==> config.mk <==
export PLATFORM = asap7
export DESIGN_NAME = context_switch_ctrl_flat
export DESIGN_NICKNAME = d
export VERILOG_FILES = /design/src/rtl/context_switch_ctrl_if.sv /design/src/rtl/context_switch_ctrl.sv /design/src/flat_wrapper.sv
export SDC_FILE = /design/constraint.sdc
export NUM_CORES = 1
export LEC_CHECK = 0
export BUFFER_PORTS_ARGS = -buffer_cell BUFx2_ASAP7_75t_R
export CAP_MARGIN = 20
export CORE_MARGIN = 1
export CORE_UTILIZATION = 55
export CORNER = TC
export DETAILED_ROUTE_END_ITERATION = 12
export GPL_TIMING_DRIVEN = 0
export PLACE_DENSITY_LB_ADDON = 0.08
export SYNTH_ARGS = -nofsm -noshare
export SYNTH_HDL_FRONTEND = slang
export SYNTH_SLANG_ARGS = --single-unit
==> constraint.sdc <==
# times in ps, capacitances in fF
create_clock -name clock -period 1253 [get_ports clock]
set_input_delay 125.3 -clock clock [delete_from_list [all_inputs] [get_ports clock]]
set_output_delay 125.3 -clock clock [all_outputs]
set_load 2 [all_outputs]
==> src/rtl/context_switch_ctrl_if.sv <==
// rtl/context_switch_ctrl_if.sv - data RAM bus between the context switch controller and the RAM
interface context_switch_ctrl_if #(
  parameter int DATA_WIDTH = 32
);
  logic [DATA_WIDTH-1:0] mem_addr;
  logic [DATA_WIDTH-1:0] mem_wdata;
  logic [DATA_WIDTH-1:0] mem_rdata;
  logic                  mem_we;
  logic                  mem_re;

  modport master (
    output mem_addr, mem_wdata, mem_we, mem_re,
    input  mem_rdata
  );

  modport slave (
    input  mem_addr, mem_wdata, mem_we, mem_re,
    output mem_rdata
  );
endinterface

==> src/rtl/context_switch_ctrl.sv <==
// rtl/context_switch_ctrl.sv - round-robin time-slice context switcher saving/restoring slot PCs in data RAM
module context_switch_ctrl #(
  parameter int DATA_WIDTH   = 32,
  parameter int NUM_PROGRAMS = 4,
  parameter int QUANTUM      = 16,
  parameter int SLOT_STRIDE  = 200,
  localparam int SW          = $clog2(NUM_PROGRAMS)
) (
  input  logic                    clock,
  input  logic                    reset,
  input  logic                    enable,
  input  logic                    instr_retired,
  input  logic [DATA_WIDTH-1:0]   pc_in,
  input  logic                    program_end,
  input  logic                    program_start,
  input  logic [SW-1:0]           start_slot,
  context_switch_ctrl_if.master   mem,
  output logic                    cpu_stall,
  output logic                    pc_load,
  output logic [DATA_WIDTH-1:0]   pc_value,
  output logic [SW-1:0]           current_program,
  output logic [NUM_PROGRAMS-1:0] active_mask
);
  localparam int CW = $clog2(QUANTUM) + 1;

  typedef enum logic [2:0] {S_RUN, S_SAVE, S_SELECT, S_LOAD_REQ, S_LOAD_WAIT} state_t;

  state_t                  state, state_nxt;
  logic [CW-1:0]           slice_cnt;
  logic [DATA_WIDTH-1:0]   save_word;
  logic [DATA_WIDTH-1:0]   slot_base;
  logic [SW-1:0]           next_slot;
  logic [NUM_PROGRAMS-1:0] mask_nxt;
  logic                    trigger;

  assign slot_base = DATA_WIDTH'(current_program) * DATA_WIDTH'(SLOT_STRIDE);
  assign trigger   = (state == S_RUN) &&
                     (program_end || (enable && instr_retired && slice_cnt == CW'(QUANTUM - 1)));

  always_ff @(posedge clock) begin
    if (reset) state <= S_RUN;
    else       state <= state_nxt;
  end

  always_comb begin
    state_nxt = state;
    case (state)
      S_RUN:       if (trigger) state_nxt = S_SAVE;
      S_SAVE:      state_nxt = S_SELECT;
      S_SELECT:    state_nxt = S_LOAD_REQ;
      S_LOAD_REQ:  state_nxt = S_LOAD_WAIT;
      S_LOAD_WAIT: state_nxt = S_RUN;
      default:     state_nxt = S_RUN;
    endcase
  end

  // Smallest offset wins; offset NUM_PROGRAMS (the current slot) is the fallback.
  always_comb begin
    next_slot = current_program;
    for (int i = NUM_PROGRAMS - 1; i >= 1; i--) begin
      if (active_mask[current_program + SW'(i)]) next_slot = current_program + SW'(i);
    end
  end

  // End beats start for the same slot; slot 0 is pinned runnable.
  always_comb begin
    mask_nxt = active_mask;
    if (program_start) mask_nxt[start_slot] = 1'b1;
    if (trigger && program_end) mask_nxt[current_program] = 1'b0;
    mask_nxt[0] = 1'b1;
  end

  always_ff @(posedge clock) begin
    if (reset) begin
      current_program <= '0;
      active_mask     <= NUM_PROGRAMS'(1);
      slice_cnt       <= '0;
      save_word       <= '0;
    end else begin
      active_mask <= mask_nxt;
      if (trigger)
        save_word <= program_end ? '0 : pc_in - slot_base;
      else if (state == S_RUN && enable && instr_retired)
        slice_cnt <= slice_cnt + CW'(1);
      if (state == S_SELECT)    current_program <= next_slot;
      if (state == S_LOAD_WAIT) slice_cnt <= '0;
    end
  end

  always_comb begin
    mem.mem_we    = 1'b0;
    mem.mem_re    = 1'b0;
    mem.mem_addr  = '0;
    mem.mem_wdata = '0;
    pc_load       = 1'b0;
    pc_value      = '0;
    cpu_stall     = 1'b0;
    case (state)
      S_SAVE: begin
        cpu_stall     = 1'b1;
        mem.mem_we    = 1'b1;
        mem.mem_addr  = slot_base;
        mem.mem_wdata = save_word;
      end
      S_SELECT: cpu_stall = 1'b1;
      S_LOAD_REQ: begin
        cpu_stall    = 1'b1;
        mem.mem_re   = 1'b1;
        mem.mem_addr = slot_base;
      end
      S_LOAD_WAIT: begin
        cpu_stall = 1'b1;
        pc_load   = 1'b1;
        pc_value  = mem.mem_rdata + slot_base;
      end
      default: ;
    endcase
  end
endmodule

==> src/flat_wrapper.sv <==
// flat-port wrapper written by rule: the top's interface ports become plain ports
module context_switch_ctrl_flat 
#(
  parameter int DATA_WIDTH   = 32,
  parameter int NUM_PROGRAMS = 4,
  parameter int QUANTUM      = 16,
  parameter int SLOT_STRIDE  = 200,
  localparam int SW          = $clog2(NUM_PROGRAMS)
)
  (clock, reset, enable, instr_retired, pc_in, program_end, program_start, start_slot, cpu_stall, pc_load, pc_value, current_program, active_mask, mem_mem_addr, mem_mem_wdata, mem_mem_we, mem_mem_re, mem_mem_rdata);
  context_switch_ctrl_if #(.DATA_WIDTH(DATA_WIDTH)) mem_i ();
  input  logic clock;
  input  logic reset;
  input  logic enable;
  input  logic instr_retired;
  input  logic [DATA_WIDTH-1:0] pc_in;
  input  logic program_end;
  input  logic program_start;
  input  logic [SW-1:0] start_slot;
  output logic cpu_stall;
  output logic pc_load;
  output logic [DATA_WIDTH-1:0] pc_value;
  output logic [SW-1:0] current_program;
  output logic [NUM_PROGRAMS-1:0] active_mask;
  output wire logic [$bits(mem_i.mem_addr)-1:0] mem_mem_addr;
  output wire logic [$bits(mem_i.mem_wdata)-1:0] mem_mem_wdata;
  output wire logic [$bits(mem_i.mem_we)-1:0] mem_mem_we;
  output wire logic [$bits(mem_i.mem_re)-1:0] mem_mem_re;
  input wire logic [$bits(mem_i.mem_rdata)-1:0] mem_mem_rdata;
  assign mem_mem_addr = mem_i.mem_addr;
  assign mem_mem_wdata = mem_i.mem_wdata;
  assign mem_mem_we = mem_i.mem_we;
  assign mem_mem_re = mem_i.mem_re;
  assign mem_i.mem_rdata = mem_mem_rdata;
  context_switch_ctrl #(.DATA_WIDTH(DATA_WIDTH), .NUM_PROGRAMS(NUM_PROGRAMS), .QUANTUM(QUANTUM), .SLOT_STRIDE(SLOT_STRIDE)) u_core (.clock(clock), .reset(reset), .enable(enable), .instr_retired(instr_retired), .pc_in(pc_in), .program_end(program_end), .program_start(program_start), .start_slot(start_slot), .mem(mem_i), .cpu_stall(cpu_stall), .pc_load(pc_load), .pc_value(pc_value), .current_program(current_program), .active_mask(active_mask));
endmodule
==> impl_metrics.csv, run 1 <==
group,metric,value,unit
clocking,clk-insertion-delay-late,60,ps
timing,max-slew-margin-rel,78.4,%
synthesis,ys_seq_elements,45,
grt,grt_first_pass_wirelength,2.08,mm
status,status,"completed",
route,ant_nets,0,
route,wl,1.32,mm
finish,layout-area-overhead-vs-synth,25.5,%
finish,diodes,0,
synthesis,ys_seq_area_share,22.3,%
synthesis,avgSynthCellArea,0.119,µm²
synthesis,yosysUniqueCellTypes,37,
synthesis,synth_cells,494,
timing,worst_pin_slew,69.1,ps
floorplan,ios,178,
clocking,h-tree-depth,2,
clocking,cts_buffer_depth,2,
floorplan,die_y,12.3,µm
grt,grt_pass1_vias,4608,
critical_path,path_cells,"INVx1 > BUFx2 > NAND2x1 > FAx1 > BUFx2 > AO21x1 > MAJx2 > AO21x1 > OA21x2 > BUFx3 > AND4x1 > XOR2x2 > AND2x2 > BUFx2",
route,drt-initial-drc-count,72,
power,powerDensity,1650,nW/µm²
timing,setup_violations,0,
finish,nets,746,
floorplan,rows,38,
synthesis,ys.flop_type,"DFFHQNx1",
floorplan,core_area,106,µm²
critical_path,start_kind,"flop",
timing,fin_crit_sh,53.6,%
floorplan,die_area,152,µm²
route,wl_per_cell,1.76,µm
timing,grt_setup_unrepaired,"false",
route,m4_length,155,µm
clocking,cts_resized,0,
critical_path,critPathCaptureType,"output pin",
synthesis,async_flop_share,0,%
route,vias,4901,
timing,setup_ws,582,ps
clocking,holdBufCountCts,0,
floorplan,start_util,55.6,%
timing,drv_slew,0,
route,wl_m3,572,µm
timing,fin_skew,9.13,ps
synthesis,synthesis.area,58.8,µm²
grt,grt_util_all_layers,10.2,%
timing,hold_violations,0,
timing,clock.fmax,1.49,GHz
timing,setup_tns,0,ps
route,drc,0,
clocking,cts_tree,"built",
critical_path,crit_fanout,10,
critical_path,cpPeakStageDelay,78,ps
critical_path,arrival,546,ps
finish,drive_above_1_share,52.9,%
critical_path,critical_path.most_common_cell,"BUFx2",
flow_run,drv_cap,0,
placement,dpl.hpwl,1.10,mm
timing,fin_crit,671,ps
critical_path,slowest_stage,"DFFHQNx1",
placement,io_buffers,146,
placement,pre_cts_ws,649,ps
critical_path,required,1128,ps
clocking,root_buffer,"BUFx2",
clocking,cts_buffers,5,
floorplan,die_w,12.3,µm
power,power.static_leakage,0.0717,µW
clocking,path_clk_slew,49,ps
placement,gp_congestion,0.575,
clocking,postCtsSetupBuffers,0,
grt,gr-total-overflow,0,
hold_path,hold_class,"flop to flop",
finish,multi_input_area,39.3,µm²
route,drt-m2-wl,505,µm
finish,final_common_cell,"BUFx2",
route,dr.pass1.iters,3,
synthesis,ys_warn_count,1,
grt,grt_max_degree,17,
finish,ff_latch_area,13.1,µm²
finish,final.fill_count,600,
clocking,cts.sinks,45,
power,ir_worst_vdd,0.673,mV
critical_path,path_class,"flop to output pin",
finish,final_cell_mix,"BUFx2 (204), AND2x2 (52), DFFHQNx1 (45), XOR2x2 (38), NOR2x1 (37)",
route,via_per_inst,6.54,
## critical path: cells and delay by family (launching register included)
kind	cells	cell delay [ps]
buf+inv	5	170
compound gates	3	86
fa+ha+maj	2	50
simple gates	3	74
xor+xnor	1	28
flops	1	78
## metrics by stage
stage	util (%)	hold slack (ps)	area, µm²	power (µW)	cells
after global routing	69.7	53.4	73.8	125	749
final	69.7	52.2	73.8	122	749
after global placement	68.8	53.5	72.8	93.7	741
after CTS	69.7	52.4	73.8	122	749
after detailed placement	68.8	53.8	72.8	94.1	741
after floorplan	-	52.0	59.9	83.0	519
## routing by layer
layer / track usage, % / part of all wire (%) / vias to the layer above
M7: 0 / 0 / -
M6: 0 / 0 / 0
M5: 3.53 / 6.4 / 0
M4: 3.60 / 12 / 91
M3: 19.7 / 43 / 326
M2: 23.2 / 38 / 2492
M1: - / - / 1992
## area by class of cell
class | count | area share [%]
Sequential cell | 45 | 17.8
Inverter | 31 | 1.84
Buffer | 62 | 6.70
Clock inverter | 2 | 0.296
Timing Repair Buffer | 146 | 14.4
Tap cell | 76 | 3.00
Tie cell | 27 | 1.60
Multi-Input combinational cell | 354 | 53.3
Clock buffer | 6 | 1.09
## report_power, final
| part | internal [µW] | leakage (µW) | switching [µW] |
|---|---|---|---|
| clock network | 13.1 | 0.00134 | 16.3 |
| logic | 21.3 | 0.0605 | 26.3 |
| registers | 43.7 | 0.00987 | 0.733 |
## cells by family after synthesis
logic type / Yosys count / share of synthesized area (%)
AND/OR/NAND/NOR: 208 / 32.5
buffers and inverters: 93 / 10.7
AO/OA/AOI/OAI: 85 / 17.8
XOR/XNOR: 54 / 14.7
flip-flops: 45 / 22.3
adder cells (fa/ha/maj): 7 / 1.81
other: 2 / 0.149
## sequential cells by signal, summed over array words and instances, names as in the netlist
signal and count:
u_core.active_mask 3, u_core.current_program 2, u_core.save_word 32, u_core.slice_cnt 5, u_core.state 3
## path summary, 6_finish.rpt
path / from / endpoint / slack (ps) / cells past startpoint
worst min-delay path: u_core.save_word[14]$_SDFFE_PP0P_ / u_core.save_word[14]$_SDFFE_PP0P_ / 52 / 1
worst max-delay path: u_core.current_program[0]$_SDFFE_PP0P_ / pc_value[30] / 582 / 14
worst min register to register: u_core.save_word[14]$_SDFFE_PP0P_ / u_core.save_word[14]$_SDFFE_PP0P_ / 52 / 1
worst max register to register: u_core.current_program[0]$_SDFFE_PP0P_ / u_core.save_word[20]$_SDFFE_PP0P_ / 782 / 11
## cell usage after synthesis, types with 8 or more instances
library cell | number | area [µm²]
XOR2x2 | 38 | 6.09
OR4x1 | 9 | 0.919
INVx1 | 31 | 1.36
BUFx2 | 53 | 3.86
NOR2x1 | 37 | 3.24
OR3x1 | 27 | 2.36
OAI22x1 | 22 | 3.21
AND3x1 | 34 | 2.97
AND2x2 | 52 | 4.55
XNOR2x2 | 15 | 2.41
OAI21x1 | 12 | 1.40
AND4x1 | 15 | 1.53
DFFHQNx1 | 45 | 13.1
NAND2x1 | 14 | 1.22
AO21x1 | 12 | 1.05
OR2x2 | 8 | 0.700
OA21x2 | 11 | 1.12
(Power assumes the default switching activity.)
==> inputs of run 2 (changes only) <==
CORE_UTILIZATION = 51   (was 55)
clock period = 680 ps   (was 1253 ps; I/O delays follow)
==> impl_metrics.csv, run 2 (synthesis results as in run 1) <==
group,metric,value,unit
critical_path,cp.depth,14,
timing,grt_setup_unrepaired,"false",
finish,largestRegisters,"u_core.save_word x32, u_core.slice_cnt x5",
power,powerDensity,2930,nW/µm²
critical_path,critical_path.most_common_cell,"BUFx2",
critical_path,required,612,ps
critical_path,critical_path.top_delay_family,"buffers and inverters",
critical_path,reg2reg_depth,11,
finish,diodes,0,
placement,pre_cts_ws,135,ps
status,status,"completed",
finish,largest_reg_flops,32,
timing,clock.fmax,1.63,GHz
hold_path,hold_class,"primary input to flop",
finish,nets,746,
clocking,postCtsSetupBuffers,0,
clocking,cts_resized,0,
finish,final_common_cell,"BUFx2",
timing,hold_violations,0,
critical_path,cpPeakStageDelay,74,ps
timing,max-slew-margin-rel,77.5,%
floorplan,core_area,113,µm²
grt,grt_max_degree,17,
route,wl,1.35,mm
grt,grt_pass1_vias,4693,
floorplan,die_area,162,µm²
route,wl_per_cell,1.79,µm
route,dr.pass1.iters,4,
finish,final_cell_mix,"BUFx2 (199), AND2x2 (52), DFFHQNx1 (45), XOR2x2 (38), NOR2x1 (37)",
route,vias,4916,
critical_path,start_kind,"flop",
grt,gr-total-overflow,0,
floorplan,rows,39,
hold_path,hp-start,"pc_in[30]",
placement,gp_congestion,0.561,
clocking,cts.sinks,45,
power,ir_worst_vdd,1.42,mV
hold_path,worstHoldEndpoint,"u_core.save_word[30]$_SDFFE_PP0P_",
floorplan,ios,178,
timing,setup_tns,0,ps
route,ant_nets,0,
placement,dpl.hpwl,1.13,mm
route,via_per_inst,6.55,
clocking,root_buffer,"BUFx4",
flow_run,drv_cap,0,
timing,fin_crit_sh,90.2,%
clocking,holdBufCountCts,0,
clocking,cts_tree,"built",
clocking,cts_buffer_depth,2,
floorplan,start_util,52.3,%
grt,grt_first_pass_wirelength,2.14,mm
critical_path,critPathCaptureType,"output pin",
critical_path,r2r_start,"u_core.current_program[0]$_SDFFE_PP0P_",
finish,layout-area-overhead-vs-synth,25.6,%
timing,fin_skew,4.78,ps
timing,worst_pin_slew,72.0,ps
timing,setup_ws,66.9,ps
finish,final.fill_count,667,
floorplan,die_y,12.7,µm
clocking,path_clk_slew,31,ps
clocking,h-tree-depth,2,
hold_path,whs_path_depth,3,
critical_path,r2r_end,"u_core.save_word[20]$_SDFFE_PP0P_",
finish,drive_above_1_share,52.9,%
placement,io_buffers,146,
timing,drv_slew,0,
critical_path,worstPathBufferInverterCount,5,
timing,setup_violations,0,
critical_path,arrival,545,ps
timing,fin_crit,613,ps
power,power.static_leakage,0.0713,µW
finish,regMostFlops,"u_core.save_word",
grt,grt_util_all_layers,9.76,%
clocking,cts_buffers,5,
clocking,clk-insertion-delay-late,60,ps
route,drt-initial-drc-count,96,
critical_path,path_cells,"INVx1 > BUFx2 > NAND2x1 > FAx1 > BUFx2 > AO21x1 > MAJx2 > AO21x1 > OA21x2 > BUFx3 > AND4x1 > XOR2x2 > AND2x2 > BUFx2",
critical_path,slowest_stage,"DFFHQNx1",
critical_path,path_class,"flop to output pin",
floorplan,die_w,12.7,µm
critical_path,crit_fanout,10,
critical_path,r2r_slack,214,ps
route,drc,0,
-- run 2: per-layer routing --
metal | share of wire, % | wire length, µm | track usage, % | up-vias
M1 | - | - | - | 1990
M2 | 40 | 538 | 22.5 | 2510
M3 | 45 | 600 | 18.7 | 316
M4 | 9.9 | 134 | 3.32 | 100
M5 | 5.5 | 74 | 3.25 | 0
M6 | 0 | 0 | 0 | 0
M7 | 0 | 0 | 0 | -
-- run 2: worst min-delay path, cell delays in order --
cell and delay, ps:
BUFx2 17, OAI21x1 8, AOI211x1 14
-- run 2: where the power goes --
| part | internal, µW | switching (µW) |
|---|---|---|
| logic | 39.2 | 48.5 |
| clock network | 16.4 | 30.3 |
| registers | 80.7 | 1.35 |
| total | 136 | 80.2 |
-- run 2: layout make-up --
cell class,count,area [µm²],area share (%)
Multi-Input combinational cell,354,39.3,53.2
Sequential cell,45,13.1,17.8
Timing Repair Buffer,146,10.6,14.4
Buffer,62,4.94,6.69
Tap cell,78,2.27,3.08
Inverter,31,1.36,1.84
Tie cell,27,1.18,1.60
Clock inverter,3,0.525,0.710
Clock buffer,5,0.510,0.691
-- run 2: worst max path at each step --
stage | startpoint | to
floorplan | u_core.current_program[0]$_SDFFE_PP0P_ | pc_value[26]
global placement | u_core.current_program[0]$_SDFFE_PP0P_ | pc_value[30]
detailed placement | u_core.current_program[0]$_SDFFE_PP0P_ | pc_value[30]
CTS | u_core.current_program[0]$_SDFFE_PP0P_ | pc_value[30]
global route | u_core.current_program[0]$_SDFFE_PP0P_ | pc_value[26]
finish | u_core.current_program[0]$_SDFFE_PP0P_ | pc_value[30]
-- run 2: metrics by stage --
step / hold slack (ps) / utilization, % / instance area, µm² / std cells / total power (µW)
after floorplan: 52.0 / - / 59.9 / 519 / 153
after global placement: 53.6 / 64.7 / 72.8 / 743 / 173
after detailed placement: 54.0 / 64.7 / 72.8 / 743 / 173
after CTS: 30.9 / 65.6 / 73.9 / 751 / 218
after global routing: 30.7 / 65.6 / 73.9 / 751 / 224
final: 31.4 / 65.6 / 73.9 / 751 / 217
